==> src/rtl/fetch_seq_pkg.sv <==
// Shared encodings for the fetch front-end: sequencer states and next-PC source selects.
// Single-cycle combinational decode; no flow control of its own.
package fetch_seq_pkg;

  typedef enum logic [1:0] {
    ST_BOOT    = 2'd0,
    ST_RUN     = 2'd1,
    ST_MEMWAIT = 2'd2,
    ST_HALT    = 2'd3
  } seq_state_e;

  localparam logic [1:0] PC_SRC_SEQ    = 2'b00;
  localparam logic [1:0] PC_SRC_BRANCH = 2'b01;
  localparam logic [1:0] PC_SRC_JUMP   = 2'b10;

  // Jump outranks branch when ID asserts both.
  function automatic logic [1:0] redirect_sel(input logic jump, input logic branch);
    if (jump)        return PC_SRC_JUMP;
    else if (branch) return PC_SRC_BRANCH;
    else             return PC_SRC_SEQ;
  endfunction

endpackage

==> src/rtl/sat_counter.sv <==
// Saturating up-counter with synchronous active-low clear; count visible the cycle after an increment.
// Increments are dropped silently once the count reaches all-ones.
module sat_counter #(
  parameter int W = 16
) (
  input  logic         clk_i,
  input  logic         clr_n_i,
  input  logic         inc_i,
  output logic [W-1:0] count_o
);

  logic [W-1:0] count_q, count_d;

  always_comb begin
    count_d = count_q;
    if (inc_i && (count_q != {W{1'b1}})) count_d = count_q + {{(W-1){1'b0}}, 1'b1};
  end

  always_ff @(posedge clk_i) begin
    if (!clr_n_i) count_q <= '0;
    else          count_q <= count_d;
  end

  assign count_o = count_q;

endmodule

==> src/rtl/fetch_sequencer.sv <==
// Front-end controller: PC/NPC load enables, next-PC select and IF/ID, ID/EX bubbles; outputs are combinational.
// Holds fetch on hazard, halt or imem not ready; a redirect seen while fetch cannot complete is parked until it does.
module fetch_sequencer
  import fetch_seq_pkg::*;
#(
  parameter int RESET_HOLD_CYCLES = 2,
  parameter int STALL_CNT_W       = 16
) (
  input  logic                   clk,
  input  logic                   reset,
  input  logic                   branch_signal,
  input  logic                   jump_signal,
  input  logic                   hazard_stall,
  input  logic                   imem_ready,
  input  logic                   halt_req,
  input  logic                   resume,
  output logic                   pc_le,
  output logic                   npc_le,
  output logic [1:0]             pc_source_select,
  output logic                   if_id_le,
  output logic                   if_id_bubble,
  output logic                   id_ex_bubble,
  output logic [1:0]             seq_state,
  output logic [STALL_CNT_W-1:0] stall_count
);

  localparam int HOLD_W = (RESET_HOLD_CYCLES > 1) ? $clog2(RESET_HOLD_CYCLES) : 1;
  localparam logic [HOLD_W-1:0] HOLD_LAST = HOLD_W'(RESET_HOLD_CYCLES - 1);

  seq_state_e        state_q, state_d;
  logic [HOLD_W-1:0] hold_q, hold_d;
  logic              pend_valid_q, pend_valid_d;
  logic [1:0]        pend_sel_q, pend_sel_d;
  logic [1:0]        live_sel;
  logic              stall_inc;

  assign live_sel = redirect_sel(jump_signal, branch_signal);

  always_ff @(posedge clk) begin
    if (!reset) begin
      state_q      <= ST_BOOT;
      hold_q       <= '0;
      pend_valid_q <= 1'b0;
      pend_sel_q   <= PC_SRC_SEQ;
    end else begin
      state_q      <= state_d;
      hold_q       <= hold_d;
      pend_valid_q <= pend_valid_d;
      pend_sel_q   <= pend_sel_d;
    end
  end

  always_comb begin
    state_d          = state_q;
    hold_d           = hold_q;
    pend_valid_d     = pend_valid_q;
    pend_sel_d       = pend_sel_q;
    pc_le            = 1'b0;
    pc_source_select = PC_SRC_SEQ;
    if_id_le         = 1'b1;
    if_id_bubble     = 1'b1;
    id_ex_bubble     = 1'b0;
    stall_inc        = 1'b0;

    case (state_q)
      ST_BOOT: begin
        id_ex_bubble = 1'b1;
        if (hold_q == HOLD_LAST) state_d = ST_RUN;
        else                     hold_d  = hold_q + HOLD_W'(1);
      end

      ST_RUN, ST_MEMWAIT: begin
        if (hazard_stall) begin
          // ID holds the branch/jump and will present it again.
          if_id_le     = 1'b0;
          if_id_bubble = 1'b0;
          id_ex_bubble = 1'b1;
          stall_inc    = 1'b1;
        end else if (halt_req) begin
          if (live_sel != PC_SRC_SEQ) begin
            pend_valid_d = 1'b1;
            pend_sel_d   = live_sel;
          end
          state_d = ST_HALT;
        end else if (!imem_ready) begin
          if (live_sel != PC_SRC_SEQ) begin
            pend_valid_d = 1'b1;
            pend_sel_d   = live_sel;
          end
          stall_inc = 1'b1;
          state_d   = ST_MEMWAIT;
        end else begin
          pc_le            = 1'b1;
          if_id_bubble     = 1'b0;
          pc_source_select = pend_valid_q ? pend_sel_q : live_sel;
          pend_valid_d     = 1'b0;
          state_d          = ST_RUN;
        end
      end

      ST_HALT: begin
        if (live_sel != PC_SRC_SEQ) begin
          pend_valid_d = 1'b1;
          pend_sel_d   = live_sel;
        end
        if (resume) state_d = ST_RUN;
      end

      default: state_d = ST_BOOT;
    endcase
  end

  assign npc_le    = pc_le;
  assign seq_state = state_q;

  sat_counter #(.W(STALL_CNT_W)) u_stall_cnt (
    .clk_i   (clk),
    .clr_n_i (reset),
    .inc_i   (stall_inc),
    .count_o (stall_count)
  );

endmodule
==> config.mk <==
export PLATFORM = ihp-sg13g2
export DESIGN_NAME = fetch_sequencer
export DESIGN_NICKNAME = d
export VERILOG_FILES = /design/src/rtl/fetch_seq_pkg.sv /design/src/rtl/sat_counter.sv /design/src/rtl/fetch_sequencer.sv
export SDC_FILE = /design/constraint.sdc
export NUM_CORES = 1
export LEC_CHECK = 0
export BUFFER_PORTS_ARGS = -buffer_cell sg13g2_buf_2
export CAP_MARGIN = 20
export CORE_MARGIN = 24
export CORE_UTILIZATION = 30
export CTS_BUF_LIST = sg13g2_buf_16
export CTS_CLUSTER_SIZE = 4
export DETAILED_ROUTE_END_ITERATION = 16
export GPL_TIMING_DRIVEN = 0
export MAX_ROUTING_LAYER = Metal4
export PLACE_DENSITY_LB_ADDON = 0.05
export SKIP_CTS_REPAIR_TIMING = 1
export SLEW_MARGIN = 5
export SYNTH_ARGS = -nofsm -noshare
export SYNTH_HDL_FRONTEND = slang
export SYNTH_SLANG_ARGS = --single-unit
==> constraint.sdc <==
create_clock -name clk -period 1.3 [get_ports clk]
set_clock_uncertainty 0.2 [all_clocks]
set_input_delay 0.26 -clock clk [delete_from_list [all_inputs] [get_ports clk]]
set_output_delay 0.26 -clock clk [all_outputs]
set_load 0.01 [all_outputs]
==> ihp-sg13g2_excerpts/config.mk <==
# From ihp-sg13g2/config.mk (excerpt)
# A value set with ?= is a default, which the design's own settings replace.
export DONT_USE_CELLS += \
sg13g2_lgcp_1 \
sg13g2_sighold \
sg13g2_slgcp_1 \
sg13g2_dfrbp_2
export MIN_ROUTING_LAYER    ?= Metal2
export MAX_ROUTING_LAYER    ?= Metal5
==> ihp-sg13g2_excerpts/tech.lef <==
# From ihp-sg13g2/lef/sg13g2_tech.lef (excerpt)
LAYER Metal1
  TYPE ROUTING ;
  DIRECTION HORIZONTAL ;
  PITCH 0.42 ;
  WIDTH 0.16 ;
END Metal1
LAYER Metal2
  TYPE ROUTING ;
  DIRECTION VERTICAL ;
  PITCH 0.48 ;
  WIDTH 0.20 ;
END Metal2
LAYER Metal3
  TYPE ROUTING ;
  DIRECTION HORIZONTAL ;
  PITCH 0.42 ;
  WIDTH 0.20 ;
END Metal3
LAYER Metal4
  TYPE ROUTING ;
  DIRECTION VERTICAL ;
  PITCH 0.48 ;
  WIDTH 0.20 ;
END Metal4
LAYER Metal5
  TYPE ROUTING ;
  DIRECTION HORIZONTAL ;
  PITCH 0.42 ;
  WIDTH 0.20 ;
END Metal5
# From ihp-sg13g2/lef/sg13g2_stdcell.lef (excerpt)
SITE CoreSite
  CLASS CORE ;
  SIZE 0.48 BY 3.78 ;
END CoreSite
==> ihp-sg13g2_excerpts/setRC.tcl <==
# From ihp-sg13g2/setRC.tcl (excerpt)
# Resistance in kohm and capacitance in pF, per um of wire. Final timing uses extracted values instead.
set_layer_rc -layer Metal2 -resistance 2.53519E-03 -capacitance 1.69121E-04
set_layer_rc -layer Metal3 -resistance 1.54329E-03 -capacitance 1.82832E-04
set_layer_rc -layer Metal4 -resistance 6.31424E-04 -capacitance 1.66454E-04
set_layer_rc -layer Metal5 -resistance 6.84051E-04 -capacitance 8.57431E-05
set_wire_rc -signal -resistance 2.07259E-03 -capacitance 1.73072E-04
set_wire_rc -clock -resistance 2.48603E-03 -capacitance 1.44812E-04
==> ihp-sg13g2_excerpts/cells.lib <==
/* Parts of the Liberty data used for synthesis and timing (excerpt, values as in the source). It
   holds, for a selection of cell families, the type with the most instances after synthesis of run
   1. It also covers part of the worst setup path after synthesis of run 1. Some of that path's arcs
   have their delay table, with only the index points near the path's slews and loads. Where several
   tables fit an arc's edges, the slowest sets its delay; tables that set no delay on this path are
   left out. Everything else is left out. */
/* ihp-sg13g2/lib/sg13g2_stdcell_typ_1p20V_25C.lib */
library (sg13g2_stdcell_typ_1p20V_25C) {
  delay_model : table_lookup;
  capacitive_load_unit (1,pf);
  leakage_power_unit : "1pW";
  time_unit : "1ns";
  voltage_unit : "1V";
  input_threshold_pct_fall : 50;
  input_threshold_pct_rise : 50;
  nom_temperature : 25;
  nom_voltage : 1.2;
  output_threshold_pct_fall : 50;
  output_threshold_pct_rise : 50;
  slew_lower_threshold_pct_fall : 20;
  slew_lower_threshold_pct_rise : 20;
  slew_upper_threshold_pct_fall : 80;
  slew_upper_threshold_pct_rise : 80;
  operating_conditions (sg13g2_stdcell_typ_1p20V_25C) {
    process : 1;
    temperature : 25;
    voltage : 1.2;
  }
  lu_table_template (TIMING_DELAY_7x7ds1) {
    variable_1 : input_net_transition;
    variable_2 : total_output_net_capacitance;
  }
  cell (sg13g2_a21oi_1) {
    area : 9.072;
    cell_leakage_power : 114.477;
    pin (Y) {
      direction : "output";
      function : "!((A1*A2)+B1)";
    }
    pin (A1) {
      direction : "input";
      capacitance : 0.00301392;
      rise_capacitance : 0.00298592;
      fall_capacitance : 0.00304192;
    }
    pin (A2) {
      direction : "input";
      capacitance : 0.00304949;
      rise_capacitance : 0.00309582;
      fall_capacitance : 0.00300316;
    }
    pin (B1) {
      direction : "input";
      capacitance : 0.00287829;
      rise_capacitance : 0.0029488;
      fall_capacitance : 0.00280779;
    }
  }
  cell (sg13g2_a221oi_1) {
    area : 14.5152;
    pin (Y) {
      direction : "output";
      function : "!((A1*A2)+(B1*B2)+C1)";
      timing () {
        related_pin : "A2";
        timing_sense : negative_unate;
        timing_type : combinational;
        when : "(A1 * B1 * !B2 * !C1)";
        cell_rise (TIMING_DELAY_7x7ds1) {
          index_1 ("0.0186, 0.0966, 0.174");
          index_2 ("0.001, 0.0234");
          values ( \
            "0.118621, 0.318279", \
            "0.148888, 0.349803", \
            "0.16945, 0.373222" \
          );
        }
      }
      timing () {
        related_pin : "C1";
        timing_sense : negative_unate;
        timing_type : combinational;
        when : "(!A1 * !A2 * B1 * !B2)";
        cell_rise (TIMING_DELAY_7x7ds1) {
          index_1 ("0.0186, 0.0966, 0.174, 0.3294");
          index_2 ("0.001, 0.0234, 0.039");
          values ( \
            "0.0608354, 0.227885, 0.341697", \
            "0.0892334, 0.26018, 0.37449", \
            "0.109292, 0.292247, 0.406441", \
            "0.137198, 0.353747, 0.473468" \
          );
        }
      }
    }
    pin (A1) {
      direction : "input";
      capacitance : 0.00296655;
      rise_capacitance : 0.00294125;
      fall_capacitance : 0.00299185;
    }
    pin (A2) {
      direction : "input";
      capacitance : 0.00300247;
      rise_capacitance : 0.00305076;
      fall_capacitance : 0.00295419;
    }
    pin (B1) {
      direction : "input";
      capacitance : 0.00292453;
      rise_capacitance : 0.00291621;
      fall_capacitance : 0.00293285;
    }
    pin (B2) {
      direction : "input";
      capacitance : 0.00302059;
      rise_capacitance : 0.00308525;
      fall_capacitance : 0.00295594;
    }
    pin (C1) {
      direction : "input";
      capacitance : 0.0028559;
      rise_capacitance : 0.00293337;
      fall_capacitance : 0.00277843;
    }
  }
  cell (sg13g2_and2_1) {
    area : 9.072;
    cell_leakage_power : 137.61;
    pin (X) {
      direction : "output";
      function : "(A*B)";
    }
    pin (A) {
      direction : "input";
      capacitance : 0.00254256;
      rise_capacitance : 0.00254437;
      fall_capacitance : 0.00254074;
    }
    pin (B) {
      direction : "input";
      capacitance : 0.00253612;
      rise_capacitance : 0.0025895;
      fall_capacitance : 0.00248274;
    }
  }
  cell (sg13g2_buf_4) {
    area : 14.5152;
    pin (X) {
      direction : "output";
      function : "A";
      timing () {
        related_pin : "A";
        timing_sense : positive_unate;
        timing_type : combinational;
        cell_rise (TIMING_DELAY_7x7ds1) {
          index_1 ("0.0966, 0.174");
          index_2 ("0.001, 0.0936, 0.156");
          values ( \
            "0.112562, 0.189354, 0.233147", \
            "0.142069, 0.221334, 0.264958" \
          );
        }
      }
    }
    pin (A) {
      direction : "input";
      capacitance : 0.00370215;
      rise_capacitance : 0.0038592;
      fall_capacitance : 0.00354511;
    }
  }
  cell (sg13g2_buf_8) {
    area : 23.5872;
    pin (X) {
      direction : "output";
      function : "A";
      timing () {
        related_pin : "A";
        timing_sense : positive_unate;
        timing_type : combinational;
        cell_rise (TIMING_DELAY_7x7ds1) {
          index_1 ("0.0186, 0.0966");
          index_2 ("0.001, 0.1872, 0.312");
          values ( \
            "0.0558704, 0.128711, 0.172578", \
            "0.0936785, 0.167695, 0.211413" \
          );
        }
      }
    }
    pin (A) {
      direction : "input";
      capacitance : 0.00856578;
      rise_capacitance : 0.00870885;
      fall_capacitance : 0.00842272;
    }
  }
  cell (sg13g2_dfrbpq_1) {
    area : 48.9888;
    cell_leakage_power : 510.516;
    pin (Q) {
      direction : "output";
      function : "IQ";
      timing () {
        related_pin : "CLK";
        timing_sense : non_unate;
        timing_type : rising_edge;
        cell_rise (TIMING_DELAY_7x7ds1) {
          index_1 ("0.0186, 0.0966, 0.174");
          index_2 ("0.0234, 0.039");
          values ( \
            "0.221556, 0.264872", \
            "0.259702, 0.303134", \
            "0.28525, 0.328671" \
          );
        }
      }
    }
    pin (CLK) {
      direction : "input";
      capacitance : 0.00276968;
      rise_capacitance : 0.00296935;
      fall_capacitance : 0.00253673;
    }
    pin (D) {
      direction : "input";
      capacitance : 0.00141962;
      rise_capacitance : 0.00140953;
      fall_capacitance : 0.00142972;
    }
    pin (RESET_B) {
      direction : "input";
      capacitance : 0.00508666;
      rise_capacitance : 0.00509659;
      fall_capacitance : 0.00507838;
    }
    ff (IQ,IQN) {
      clear : "RESET_B'";
      clocked_on : "CLK";
      next_state : "D";
    }
  }
  cell (sg13g2_nand3_1) {
    area : 9.072;
    pin (Y) {
      direction : "output";
      function : "!(A*B*C)";
      timing () {
        related_pin : "B";
        timing_sense : negative_unate;
        timing_type : combinational;
        cell_fall (TIMING_DELAY_7x7ds1) {
          index_1 ("0.0186, 0.0966");
          index_2 ("0.001, 0.0234, 0.039");
          values ( \
            "0.0533148, 0.188643, 0.281644", \
            "0.0793009, 0.223065, 0.316535" \
          );
        }
      }
    }
    pin (A) {
      direction : "input";
      capacitance : 0.00287977;
      rise_capacitance : 0.00291574;
      fall_capacitance : 0.0028438;
    }
    pin (B) {
      direction : "input";
      capacitance : 0.00300949;
      rise_capacitance : 0.00311491;
      fall_capacitance : 0.00290407;
    }
    pin (C) {
      direction : "input";
      capacitance : 0.00297917;
      rise_capacitance : 0.00310025;
      fall_capacitance : 0.00285809;
    }
  }
  cell (sg13g2_nand4_1) {
    area : 10.8864;
    pin (Y) {
      direction : "output";
      function : "!(A*B*C*D)";
      timing () {
        related_pin : "B";
        timing_sense : negative_unate;
        timing_type : combinational;
        cell_fall (TIMING_DELAY_7x7ds1) {
          index_1 ("0.0966, 0.174, 0.3294");
          index_2 ("0.001, 0.0234");
          values ( \
            "0.0971045, 0.281225", \
            "0.115536, 0.311595", \
            "0.142168, 0.366828" \
          );
        }
      }
    }
    pin (A) {
      direction : "input";
      capacitance : 0.00287103;
      rise_capacitance : 0.00290247;
      fall_capacitance : 0.00283958;
    }
    pin (B) {
      direction : "input";
      capacitance : 0.00301034;
      rise_capacitance : 0.00310698;
      fall_capacitance : 0.00291369;
    }
    pin (C) {
      direction : "input";
      capacitance : 0.00302907;
      rise_capacitance : 0.00313842;
      fall_capacitance : 0.00291972;
    }
    pin (D) {
      direction : "input";
      capacitance : 0.00299934;
      rise_capacitance : 0.00312127;
      fall_capacitance : 0.00287742;
    }
  }
  cell (sg13g2_nor2_1) {
    area : 7.2576;
    cell_leakage_power : 82.9235;
    pin (Y) {
      direction : "output";
      function : "!(A+B)";
    }
    pin (A) {
      direction : "input";
      capacitance : 0.00304068;
      rise_capacitance : 0.00301218;
      fall_capacitance : 0.00306918;
    }
    pin (B) {
      direction : "input";
      capacitance : 0.00291906;
      rise_capacitance : 0.00299277;
      fall_capacitance : 0.00284534;
    }
  }
}
**After elaboration in Yosys (flattened, before gate mapping)**

Cells that the tools add are included.

- Add/subtract/negate cells: 2
- Multiply operators: 0
- Div/mod/pow operators: 0
- $lt $le $gt $ge: 0
- Equality and inequality tests: 8
- Shift operators: 0
- Multiplexer cells: 39
- Bitwise operators: 0
- Reductions and logical operators: 8

Operators with widths:

| operator | number |
|---|---|
| 2-to-1 mux 2 bit | 15 |
| 2-to-1 mux 1 bit | 20 |
| adder 16 x 1 -> 16 bit, second input constant | 1 |
| != test 16 bit, second input constant | 1 |
| != test 2 bit, second input constant | 3 |
| one-hot mux 2 bit (3 select lines) | 1 |
| AND reduction 3 bit | 2 |
| == test 2 bit, second input constant | 2 |
| one-hot mux 1 bit (2 select lines) | 2 |
| one-hot mux 2 bit (2 select lines) | 1 |
| nonzero test 2 bit | 2 |
| != test 3 bit, second input constant | 1 |
| == test 2 x 1 -> 1 bit, second input constant | 1 |
| zero test 2 bit | 1 |
| AND reduction 2 bit | 1 |
| OR reduction 2 bit | 1 |
| adder 1 bit, second input constant | 1 |
| logical AND 1 bit | 1 |

- Register bits: 22
- Bits in latches: 0
- Memory bits (writable): 0
- Bits in read-only memories: 0
- Input bits: 8
- Output and inout bits: 25
- Memories kept: 0

**Depth between registers and ports, before layout**

Gate-level depths: netlist of run 1.

- Word-level depth: 8
- Mapped depth: 7
- Depth with buffers taken out: 4

**Modules after synthesis**

A second synthesis of run 1 with hierarchy kept.

- Cell total of the unflattened synthesis: 146
- Area total of the unflattened synthesis: 2242.6 sq um

Modules (own cells, without submodules):

| module | instances | cells each | area an instance (sq um) |
|---|---|---|---|
| sat_counter | 1 | 91 | 1506.0 |
| fetch_sequencer | 1 | 55 | 736.6 |

**Least setup slack after synthesis of run 1**

No wires, ideal clock.

- Path type: flip-flop to flip-flop
- From: register u_stall_cnt.count_q[1] (netlist: u_stall_cnt.count_o[1])
- To: register u_stall_cnt.count_q[14] (netlist: u_stall_cnt.count_o[14])
- Data arrival time: 0.976 ns
- Required time: 0.962 ns
- Setup slack: -0.014 ns
- Stages on the path, launching flop included: 7
- Path buffers: 2
- Cell sequence: dfrbpq_1 -> nand4_1 -> a221oi_1 -> buf_4 -> buf_8 -> nand3_1 -> a221oi_1

- Word-level cells in the longest chain between the ends: 2
- Elaborated cells on any way between the ends: 3

Ends and longest elaborated chain:

| element | line | text |
|---|---|---|
| from (decl) | sat_counter.sv:12 | `logic [W-1:0] count_q, count_d;` |
| from (signal assigned) | sat_counter.sv:21 | `else count_q <= count_d;` |
| branches (longest 2 deep; another with adder 16 x 1 -> 16 bit) | -- |  |

Several ways; the timed one is not identified.
A chain may end at the register's enable or synchronous reset.

**Final worst setup path of run 1**

- From: register state_q[0] (netlist: seq_state[0])
- To: output port pc_le

- Word-level cells in the longest chain between the ends: 3
- Elaborated cells on any way between the ends: 4

Ends and longest elaborated chain:

| element | line | text |
|---|---|---|
| from (decl) | fetch_sequencer.sv:30 | `seq_state_e state_q, state_d;` |
| from (signal assigned) | fetch_sequencer.sv:46 | `state_q <= state_d;` |
| == test 2 x 1 -> 1 bit / == test 2 bit (equally long branches) | fetch_sequencer.sv:65 | `case (state_q)` |
| OR reduction 2 bit (*) | fetch_sequencer.sv:65 |  |
| 2-to-1 mux 1 bit (*) | fetch_sequencer.sv:65 |  |
| to (decl) | fetch_sequencer.sv:17 | `output logic pc_le,` |

Every way passes the cells marked *; elsewhere a longest branch is shown, timed or not.

**The excerpt's cells in the synthesized netlist of run 1**

Instances and area:

| library cell | number | area (sq um) |
|---|---|---|
| dfrbpq_1 | 22 | 1077.8 |
| nor2_1 | 15 | 108.9 |
| a21oi_1 | 14 | 127.0 |
| and2_1 | 13 | 117.9 |
| a221oi_1 | 10 | 145.2 |
| nand3_1 | 8 | 72.6 |
| nand4_1 | 7 | 76.2 |
| buf_4 | 3 | 43.5 |
| buf_8 | 2 | 47.2 |
| types not in the excerpt (23) | 75 | 729.3 |
| total | 169 | 2545.5 |

**Cell delays on the worst setup path before layout of run 1**

No wires, ideal clock.

- Path type: flip-flop to flip-flop
- Launch clock arrival: 0.0000 ns

Arc by arc:

| library cell | timing arc | edge in and out | input slew (ns) | fanout | load capacitance (pF) | cell delay (ns) |
|---|---|---|---|---|---|---|
| dfrbpq_1 | CLK->Q | rise->rise | 0.0000 | 7 | 0.0283 | 0.2261 |
| nand4_1 | B->Y | rise->fall | 0.1228 | 4 | 0.0108 | 0.1856 |
| a221oi_1 | C1->Y | fall->rise | 0.1649 | 1 | 0.0039 | 0.1301 |
| buf_4 | A->X | rise->rise | 0.1183 | 8 | 0.0270 | 0.1426 |
| buf_8 | A->X | rise->rise | 0.0476 | 10 | 0.0293 | 0.0810 |
| nand3_1 | B->Y | rise->fall | 0.0293 | 1 | 0.0030 | 0.0688 |
| a221oi_1 | A2->Y | fall->rise | 0.0677 | 1 | 0.0014 | 0.1414 |

- Data arrival time: 0.9756 ns
- Required time: 0.9620 ns
- Setup slack: -0.0136 ns

==> results of run 1 <==
## stage by stage
stage          instance area [um^2]  setup WS [ns]  std cells
2_1_floorplan                  2710        0.00628        190
3_3_place_gp                   2990         -0.169        221
3_5_place_dp                   3040         -0.455        227
4_1_cts                        3280         -0.440        235
5_1_grt                        3640         -0.271        257
6_report                       3640         -0.179        257
## logic make-up after synthesis
family                    after synthesis  share of synthesized area (%)
AOI/OAI and AO/OA                      39                           16.7
xor gates and xnor gates                1                          0.570
muxes                                   1                          0.713
other                                   1                          0.285
and+or+nand+nor                        85                           32.3
DFF                                    22                           42.3
buffers and inverters                  20                           7.13
## metal layers
layer | track usage (%) | up-vias
Metal5 | - | -
Metal4 | 0 | 0
Metal3 | 6.92 | 20
Metal2 | 10.3 | 666
Metal1 | - | 785
## registers in the layout (all words and copies together), names as in the netlist
signal and cells:
seq_state 2, pend_valid_q 1, pend_sel_q 2, hold_q 1
u_stall_cnt.count_o 16
## layout by cell type, fill, tap and decap left out, types with 2 or more instances in the layout
cell type  synthesis  final
a21o_1             3      3
a21oi_1           14     11
a21oi_2            0      3
a221oi_1          10     10
a22oi_1            3      3
and2_1            13     13
and3_1             7      4
and3_2             0      3
and4_2             2      3
buf_1              2     15
buf_16             0      8
buf_2              1     42
buf_4              3      4
buf_8              2      3
dfrbpq_1          22     15
dfrbpq_2           0      7
inv_1             11     12
inv_2              1      2
nand2_1            5      5
nand2b_1           3      3
nand3_1            8      8
nand4_1            7      7
nor2_1            15     14
nor2b_1            6      5
nor3_1            11      9
nor3_2             1      3
o21ai_1            9      9
tiehi              1     22
## power breakdown
group	switching [mW]	total [mW]	internal (mW)
sequential	0.0126	0.958	0.945
clock	0.231	0.798	0.567
combinational	0.0908	0.186	0.0956
## worst paths after layout
| path | end | cells past startpoint | startpoint | slack (ns) |
|---|---|---|---|---|
| worst max-delay path | pc_le | 8 | seq_state[0] | -0.18 |
| worst min-delay path | pend_sel_q[0] | 2 | pend_sel_q[0] | 0.11 |
| worst max register to register | u_stall_cnt.count_o[14] | 8 | seq_state[1] | -0.11 |
| worst min register to register | pend_sel_q[0] | 2 | pend_sel_q[0] | 0.11 |
## worst register-to-register path: cells and delay by family, from the launching register on
family / cells / stage delay [ns]
flip-flops: 1 / 0.21
buffers and inverters: 4 / 0.38
AND/OR/NAND/NOR: 2 / 0.18
AO/OA/AOI/OAI: 2 / 0.31
## area by class of cell
type	instances	area [um^2]	share of cell area, %
Inverter	12	74.4	2.04
Multi-Input combinational cell	126	1320	36.2
Clock inverter	3	16.3	0.448
Buffer	7	99.8	2.74
Clock buffer	5	227	6.23
Tie cell	22	160	4.38
Timing Repair Buffer	60	655	18.0
Sequential cell	22	1090	29.9
==> run metrics, run 1 <==
status finished with violations; failing checks setup timing; post-layout power 1.94 mW; Yosys Warn Count 1; Root Driver buf_16; library cells used by synthesis 32; final setup fails 16; WP data arrival 1.02 ns; Startpoint Class flip-flop; I/O Buffers 31; initial drt markers 80; fmax 0.676 GHz; Tapcells 0; most frequent cell after synthesis dfrbpq_1; area leader, netlist dfrbpq_1; die height 140 um; WS Path Type flip-flop to primary output; endpoints failing hold 0; setup TNS -1.20 ns; nets 264; CTS tree done; Vias per Instance 5.72; Clock Latency Late Sink 0.14 ns; number of synthesized register bits 22; Buf+Inv Stages, Crit Path 6; normalized max-slew margin 91.8%; VDD IR max 0.00426 V; antenna viol nets, final 0; slowest cell on the critical path dfrbpq_2; Sink Count 22; detailed placer's ending HPWL 4560 um; Max stage delay on crit path 0.19 ns; routed wire length 6080 um; Detail Route Metal4 WL 160 um; P&R area growth vs syn 43.1%; max-fanout violation count 0; TritonRoute pass-1 iters 4; number of fill cells 500; RD Place Congestion 0.636; diode count 0; die footprint 19600 um^2; largest net degree at the start of global routing 9; number of global-route vias before repair 1494; worst-margin pin slew 0.205 ns; Commonest cells post-synth dfrbpq_1 (22), nor2_1 (15), a21oi_1 (14), and2_1 (13); Syn Std Cell Area 2550 um^2; Cell Rows 23; post-route minimum period 1.48 ns; via count of the routed design 1471; highest metal used Metal4; worst hold path class flip-flop to flip-flop; WHS 0.110 ns; Critical Path RT 0.84 ns; Die Width 140 um; H-tree levels 2; DRC violations left 0; global-route wire length before repair 9300 um; max-cap viol count 0; Avg Inst Size Synth 15.1 um^2; worst path cell trace buf_8 -> buf_16 -> xor2_1 -> nand3_1 -> buf_4 -> inv_4 -> buf_1 -> buf_2; crit-path leading delay family buffers and inverters; TritonCTS buffer count 5; CP Capture Type primary output; Metal3 wire length 2640 um; CP max FO 4; top cells by area, synth dfrbpq_1 (42%), a221oi_1 (5.7%), a21oi_1 (5.0%); Leak 292 nW; layout cell share with drive strength beyond 1 32.3%; core area 7970 um^2; ys flop type dfrbpq_1; initial antenna violation count 0; Max Root-Sink Buffers 2; RSZ-0062 raised after global routing true; Core Util, Final 45.7%; share of the yosys chip area belonging to registers 42.3%; crit share post-route 114%; share of the synthesized area in the top cell type 42.3%; Top-Level Pins 33; GR Util All Layers 5.85%; PwrDens 533 nW/um^2; Syn Inst Count 169; Overflow after GRT 0; Max Slew Vio Count 0; starting density of the core 31.9%; DR WL/cell 23.6 um; Setup WS post-layout -0.179 ns; Worst-path clk slew 0.02 ns; Metal2 Wirelength 3270 um
No activity file was read; power rests on OpenSTA's default activity.
==> run 2, diff against run 1 <==
Settings changed: MAX_ROUTING_LAYER Metal4 to not set, SETUP_SLACK_MARGIN set to 0.1.
==> run metrics, run 2 (synthesized netlist as in run 1, its figures left out) <==
I/O Buffers 31; most common cell after layout, fill and taps aside buf_2; TritonRoute pass-1 iters 4; RD Place Congestion 0.493; global-route wire length before repair 9320 um; WHS 0.119 ns; initial antenna violation count 0; normalized max-slew margin 91.6%; Sink Count 22; Detail Route Metal4 WL 99 um; post-route minimum period 1.45 ns; Tapcells 0; antenna viol nets, final 0; number of fill cells 503; core area 7970 um^2; setup TNS -1.65 ns; slowest cell on the critical path dfrbpq_2; DR WL/cell 23.8 um; nets 267; final setup fails 21; Vias per Instance 5.70; worst path cell trace buf_8 -> buf_16 -> nand2b_2 -> a221oi_1 -> buf_4 -> buf_8 -> buf_16 -> nand3_1 -> a221oi_1; Largest register FFs 16; CP max FO 7; fmax 0.690 GHz; layout cell share with drive strength beyond 1 33.5%; Metal3 wire length 2660 um; die footprint 19600 um^2; starting density of the core 31.9%; WP data arrival 1.24 ns; Max stage delay on crit path 0.18 ns; GR Util All Layers 4.21%; VDD IR max 0.00354 V; Core Util, Final 46.8%; die height 140 um; P&R area growth vs syn 46.5%; WS Path Type flip-flop to flip-flop; worst-margin pin slew 0.212 ns; Metal2 Wirelength 3440 um; most frequent cells in the layout buf_2 (34), tiehi (22), buf_1 (21); PwrDens 519 nW/um^2; Post-Layout Cell Count 260; Critical Path RT 1.09 ns; Worst-path clk slew 0.02 ns; initial drt markers 81; Top-Level Pins 33; Cell Rows 23; Overflow after GRT 0; CP Capture Type flip-flop; RSZ-0062 raised after global routing true; endpoints failing hold 0; diode count 0; number of global-route vias before repair 1418; area of the multi-input gates 1340 um^2; Root Driver buf_16; failing checks setup timing; Startpoint Class flip-flop; crit share post-route 112%; CTS tree done; routed wire length 6200 um; largest net degree at the start of global routing 9; detailed placer's ending HPWL 4530 um; Max Slew Vio Count 0; status finished with violations; max-fanout violation count 0; Max Root-Sink Buffers 2; Clock Latency Late Sink 0.13 ns; number of placed cells counting well taps 227; via count of the routed design 1482; Leak 287 nW; worst hold path class flip-flop to flip-flop; H-tree levels 2; DRC violations left 0; max-cap viol count 0; register area 1090 um^2; Die Width 140 um; Buf+Inv Stages, Crit Path 5; Setup WS post-layout -0.150 ns; TritonCTS buffer count 5; crit-path leading delay family buffers and inverters
[run 2: path summary, 6_finish.rpt]
kind	startpoint	end	slack (ns)	cells past startpoint
hold reg to reg	pend_sel_q[0]	pend_sel_q[0]	0.12	2
setup / recovery	seq_state[1]	u_stall_cnt.count_o[14]	-0.15	9
hold / removal	pend_sel_q[0]	pend_sel_q[0]	0.12	2
setup reg to reg	seq_state[1]	u_stall_cnt.count_o[14]	-0.15	9
[run 2: worst min-delay path: cells and delay by family, from the launching register on]
kind	cells	cell delay, ns
AO/OA/AOI/OAI	1	0.06
flip-flops	1	0.18
AND/OR/NAND/NOR	1	0.04
[run 2: cell type report]
class | count | share of cell area [%]
multi-input cells | 126 | 36.1
flip-flops and latches | 22 | 29.3
repair buffers | 62 | 18.5
clock buffers | 5 | 6.08
tie cells | 22 | 4.28
plain buffers | 8 | 3.31
inverters | 12 | 2.00
clock inverters | 3 | 0.438
[run 2: stage by stage]
stage | cell area [um^2] | worst slack, ns | total power [mW]
floorplan | 2720 | 0.0101 | 1.05
global placement | 3000 | -0.167 | 1.10
detailed placement | 3040 | -0.441 | 1.11
CTS | 3290 | -0.452 | 1.91
global route | 3730 | -0.221 | 2.00
finish | 3730 | -0.150 | 1.94
[run 2: metal layers]
metal   track usage (%)  share of wire (%)  vias up
Metal5                0                  0        -
Metal4                0                1.6        0
Metal3             6.59                 43       27
Metal2             10.7                 55      669
Metal1                -                  -      786
[run 2: power breakdown]
part | switching (mW) | internal [mW]
registers | 0.0114 | 0.946
logic | 0.0940 | 0.0944
clock network | 0.224 | 0.567
==> run 3, diff against run 2 <==
Settings changed: GPL_ROUTABILITY_DRIVEN set to 0, SKIP_LAST_GASP set to 1.
==> run metrics, run 3 (synthesized netlist as in run 1, its figures left out) <==
P&R area growth vs syn 45.4%; Cell Rows 23; most common cell after layout, fill and taps aside buf_2; CTS tree done; WHS 0.115 ns; Core Util, Final 46.4%; die height 140 um; diode count 0; fmax 0.687 GHz; crit-path leading delay family buffers and inverters; Buf+Inv Stages, Crit Path 6; largest net degree at the start of global routing 9; antenna viol nets, final 0; DRC violations left 0; normalized max-slew margin 91.5%; TritonCTS buffer count 5; Clock Latency Late Sink 0.13 ns; Setup WS pre-CTS -0.441 ns; RSZ-0062 raised after global routing true; setup TNS -1.66 ns; initial drt markers 71; PwrDens 523 nW/um^2; Top-Level Pins 33; core area 7970 um^2; Root Driver buf_16; Largest register FFs 16; Startpoint Class input pin; DR WL/cell 23.6 um; die footprint 19600 um^2; status finished with violations; WP data arrival 1.25 ns; Sink Count 22; Worst-path clk slew 0.02 ns; Max stage delay on crit path 0.16 ns; I/O Buffers 31; worst hold path class flip-flop to flip-flop; GR Util All Layers 4.21%; initial antenna violation count 0; worst-margin pin slew 0.212 ns; crit share post-route 112%; Leak 288 nW; starting density of the core 31.9%; number of fill cells 505; number of global-route vias before repair 1418; max-cap viol count 0; CP max FO 8; failing checks setup timing; Overflow after GRT 0; detailed placer's ending HPWL 4530 um; most frequent cells in the layout buf_2 (32), buf_1 (23), tiehi (22); Post-DP Area 3040 um^2; nets 267; number of placed cells counting well taps 227; VDD IR max 0.00354 V; routed wire length 6120 um; Design Area, Final 3700 um^2; post-route minimum period 1.46 ns; CP Capture Type flip-flop; Vias per Instance 5.65; Setup WS post-layout -0.155 ns; H-tree levels 2; WS Path Type input pin to flip-flop; max-fanout violation count 0; Max Slew Vio Count 0; global-route wire length before repair 9320 um; Die Width 140 um; endpoints failing hold 0; slowest cell on the critical path a221oi_1; worst path cell trace buf_4 -> buf_1 -> inv_2 -> a221oi_1 -> buf_4 -> buf_8 -> buf_16 -> nand3_1 -> a221oi_1; layout cell share with drive strength beyond 1 31.2%; final setup fails 21; post-layout power 1.94 mW; Critical Path RT 1.09 ns; TritonRoute pass-1 iters 6; via count of the routed design 1469; Tapcells 0; Post-Layout Cell Count 260; Max Root-Sink Buffers 2
[run 3: cell count changes in the layout (fill, tap and decap cells not counted)]
cell	before	now
nor2_1	12	13
nor2_2	3	2
a21oi_1	12	13
nor3_1	7	9
buf_2	34	32
a21oi_2	2	1
buf_1	21	23
nor3_2	5	3
[run 3: per-layer routing]
layer,GRT usage [%],wire length [um],up-vias
Metal5,0,0,-
Metal4,0,86,0
Metal3,6.59,2630,24
Metal2,10.7,3410,659
Metal1,-,-,786
[run 3: path summary, 6_finish.rpt]
kind,start,endpoint,slack (ns),depth (start not counted)
max reg2reg,seq_state[1],u_stall_cnt.count_o[14],-0.15,9
min,u_stall_cnt.count_o[6],u_stall_cnt.count_o[6],0.12,2
max,hazard_stall,u_stall_cnt.count_o[14],-0.16,9
min reg2reg,u_stall_cnt.count_o[6],u_stall_cnt.count_o[6],0.12,2
[run 3: power by group]
group / switching (mW) / internal, mW
clock: 0.223 / 0.567
combinational: 0.0939 / 0.0944
sequential: 0.0114 / 0.946
total: 0.329 / 1.61
[run 3: cell type report]
| type | count | area [um^2] | share of cell area [%] |
|---|---|---|---|
| plain buffers | 8 | 123 | 3.33 |
| inverters | 12 | 74.4 | 2.01 |
| clock inverters | 3 | 16.3 | 0.441 |
| tie cells | 22 | 160 | 4.31 |
| repair buffers | 62 | 686 | 18.5 |
| clock buffers | 5 | 227 | 6.13 |
| multi-input cells | 126 | 1320 | 35.7 |
| flip-flops and latches | 22 | 1090 | 29.6 |
[run 3: worst min-delay path, stage by stage (launching register included)]
cell and delay [ns]:
dfrbpq_1 0.19, a21oi_1 0.05, nor3_1 0.04
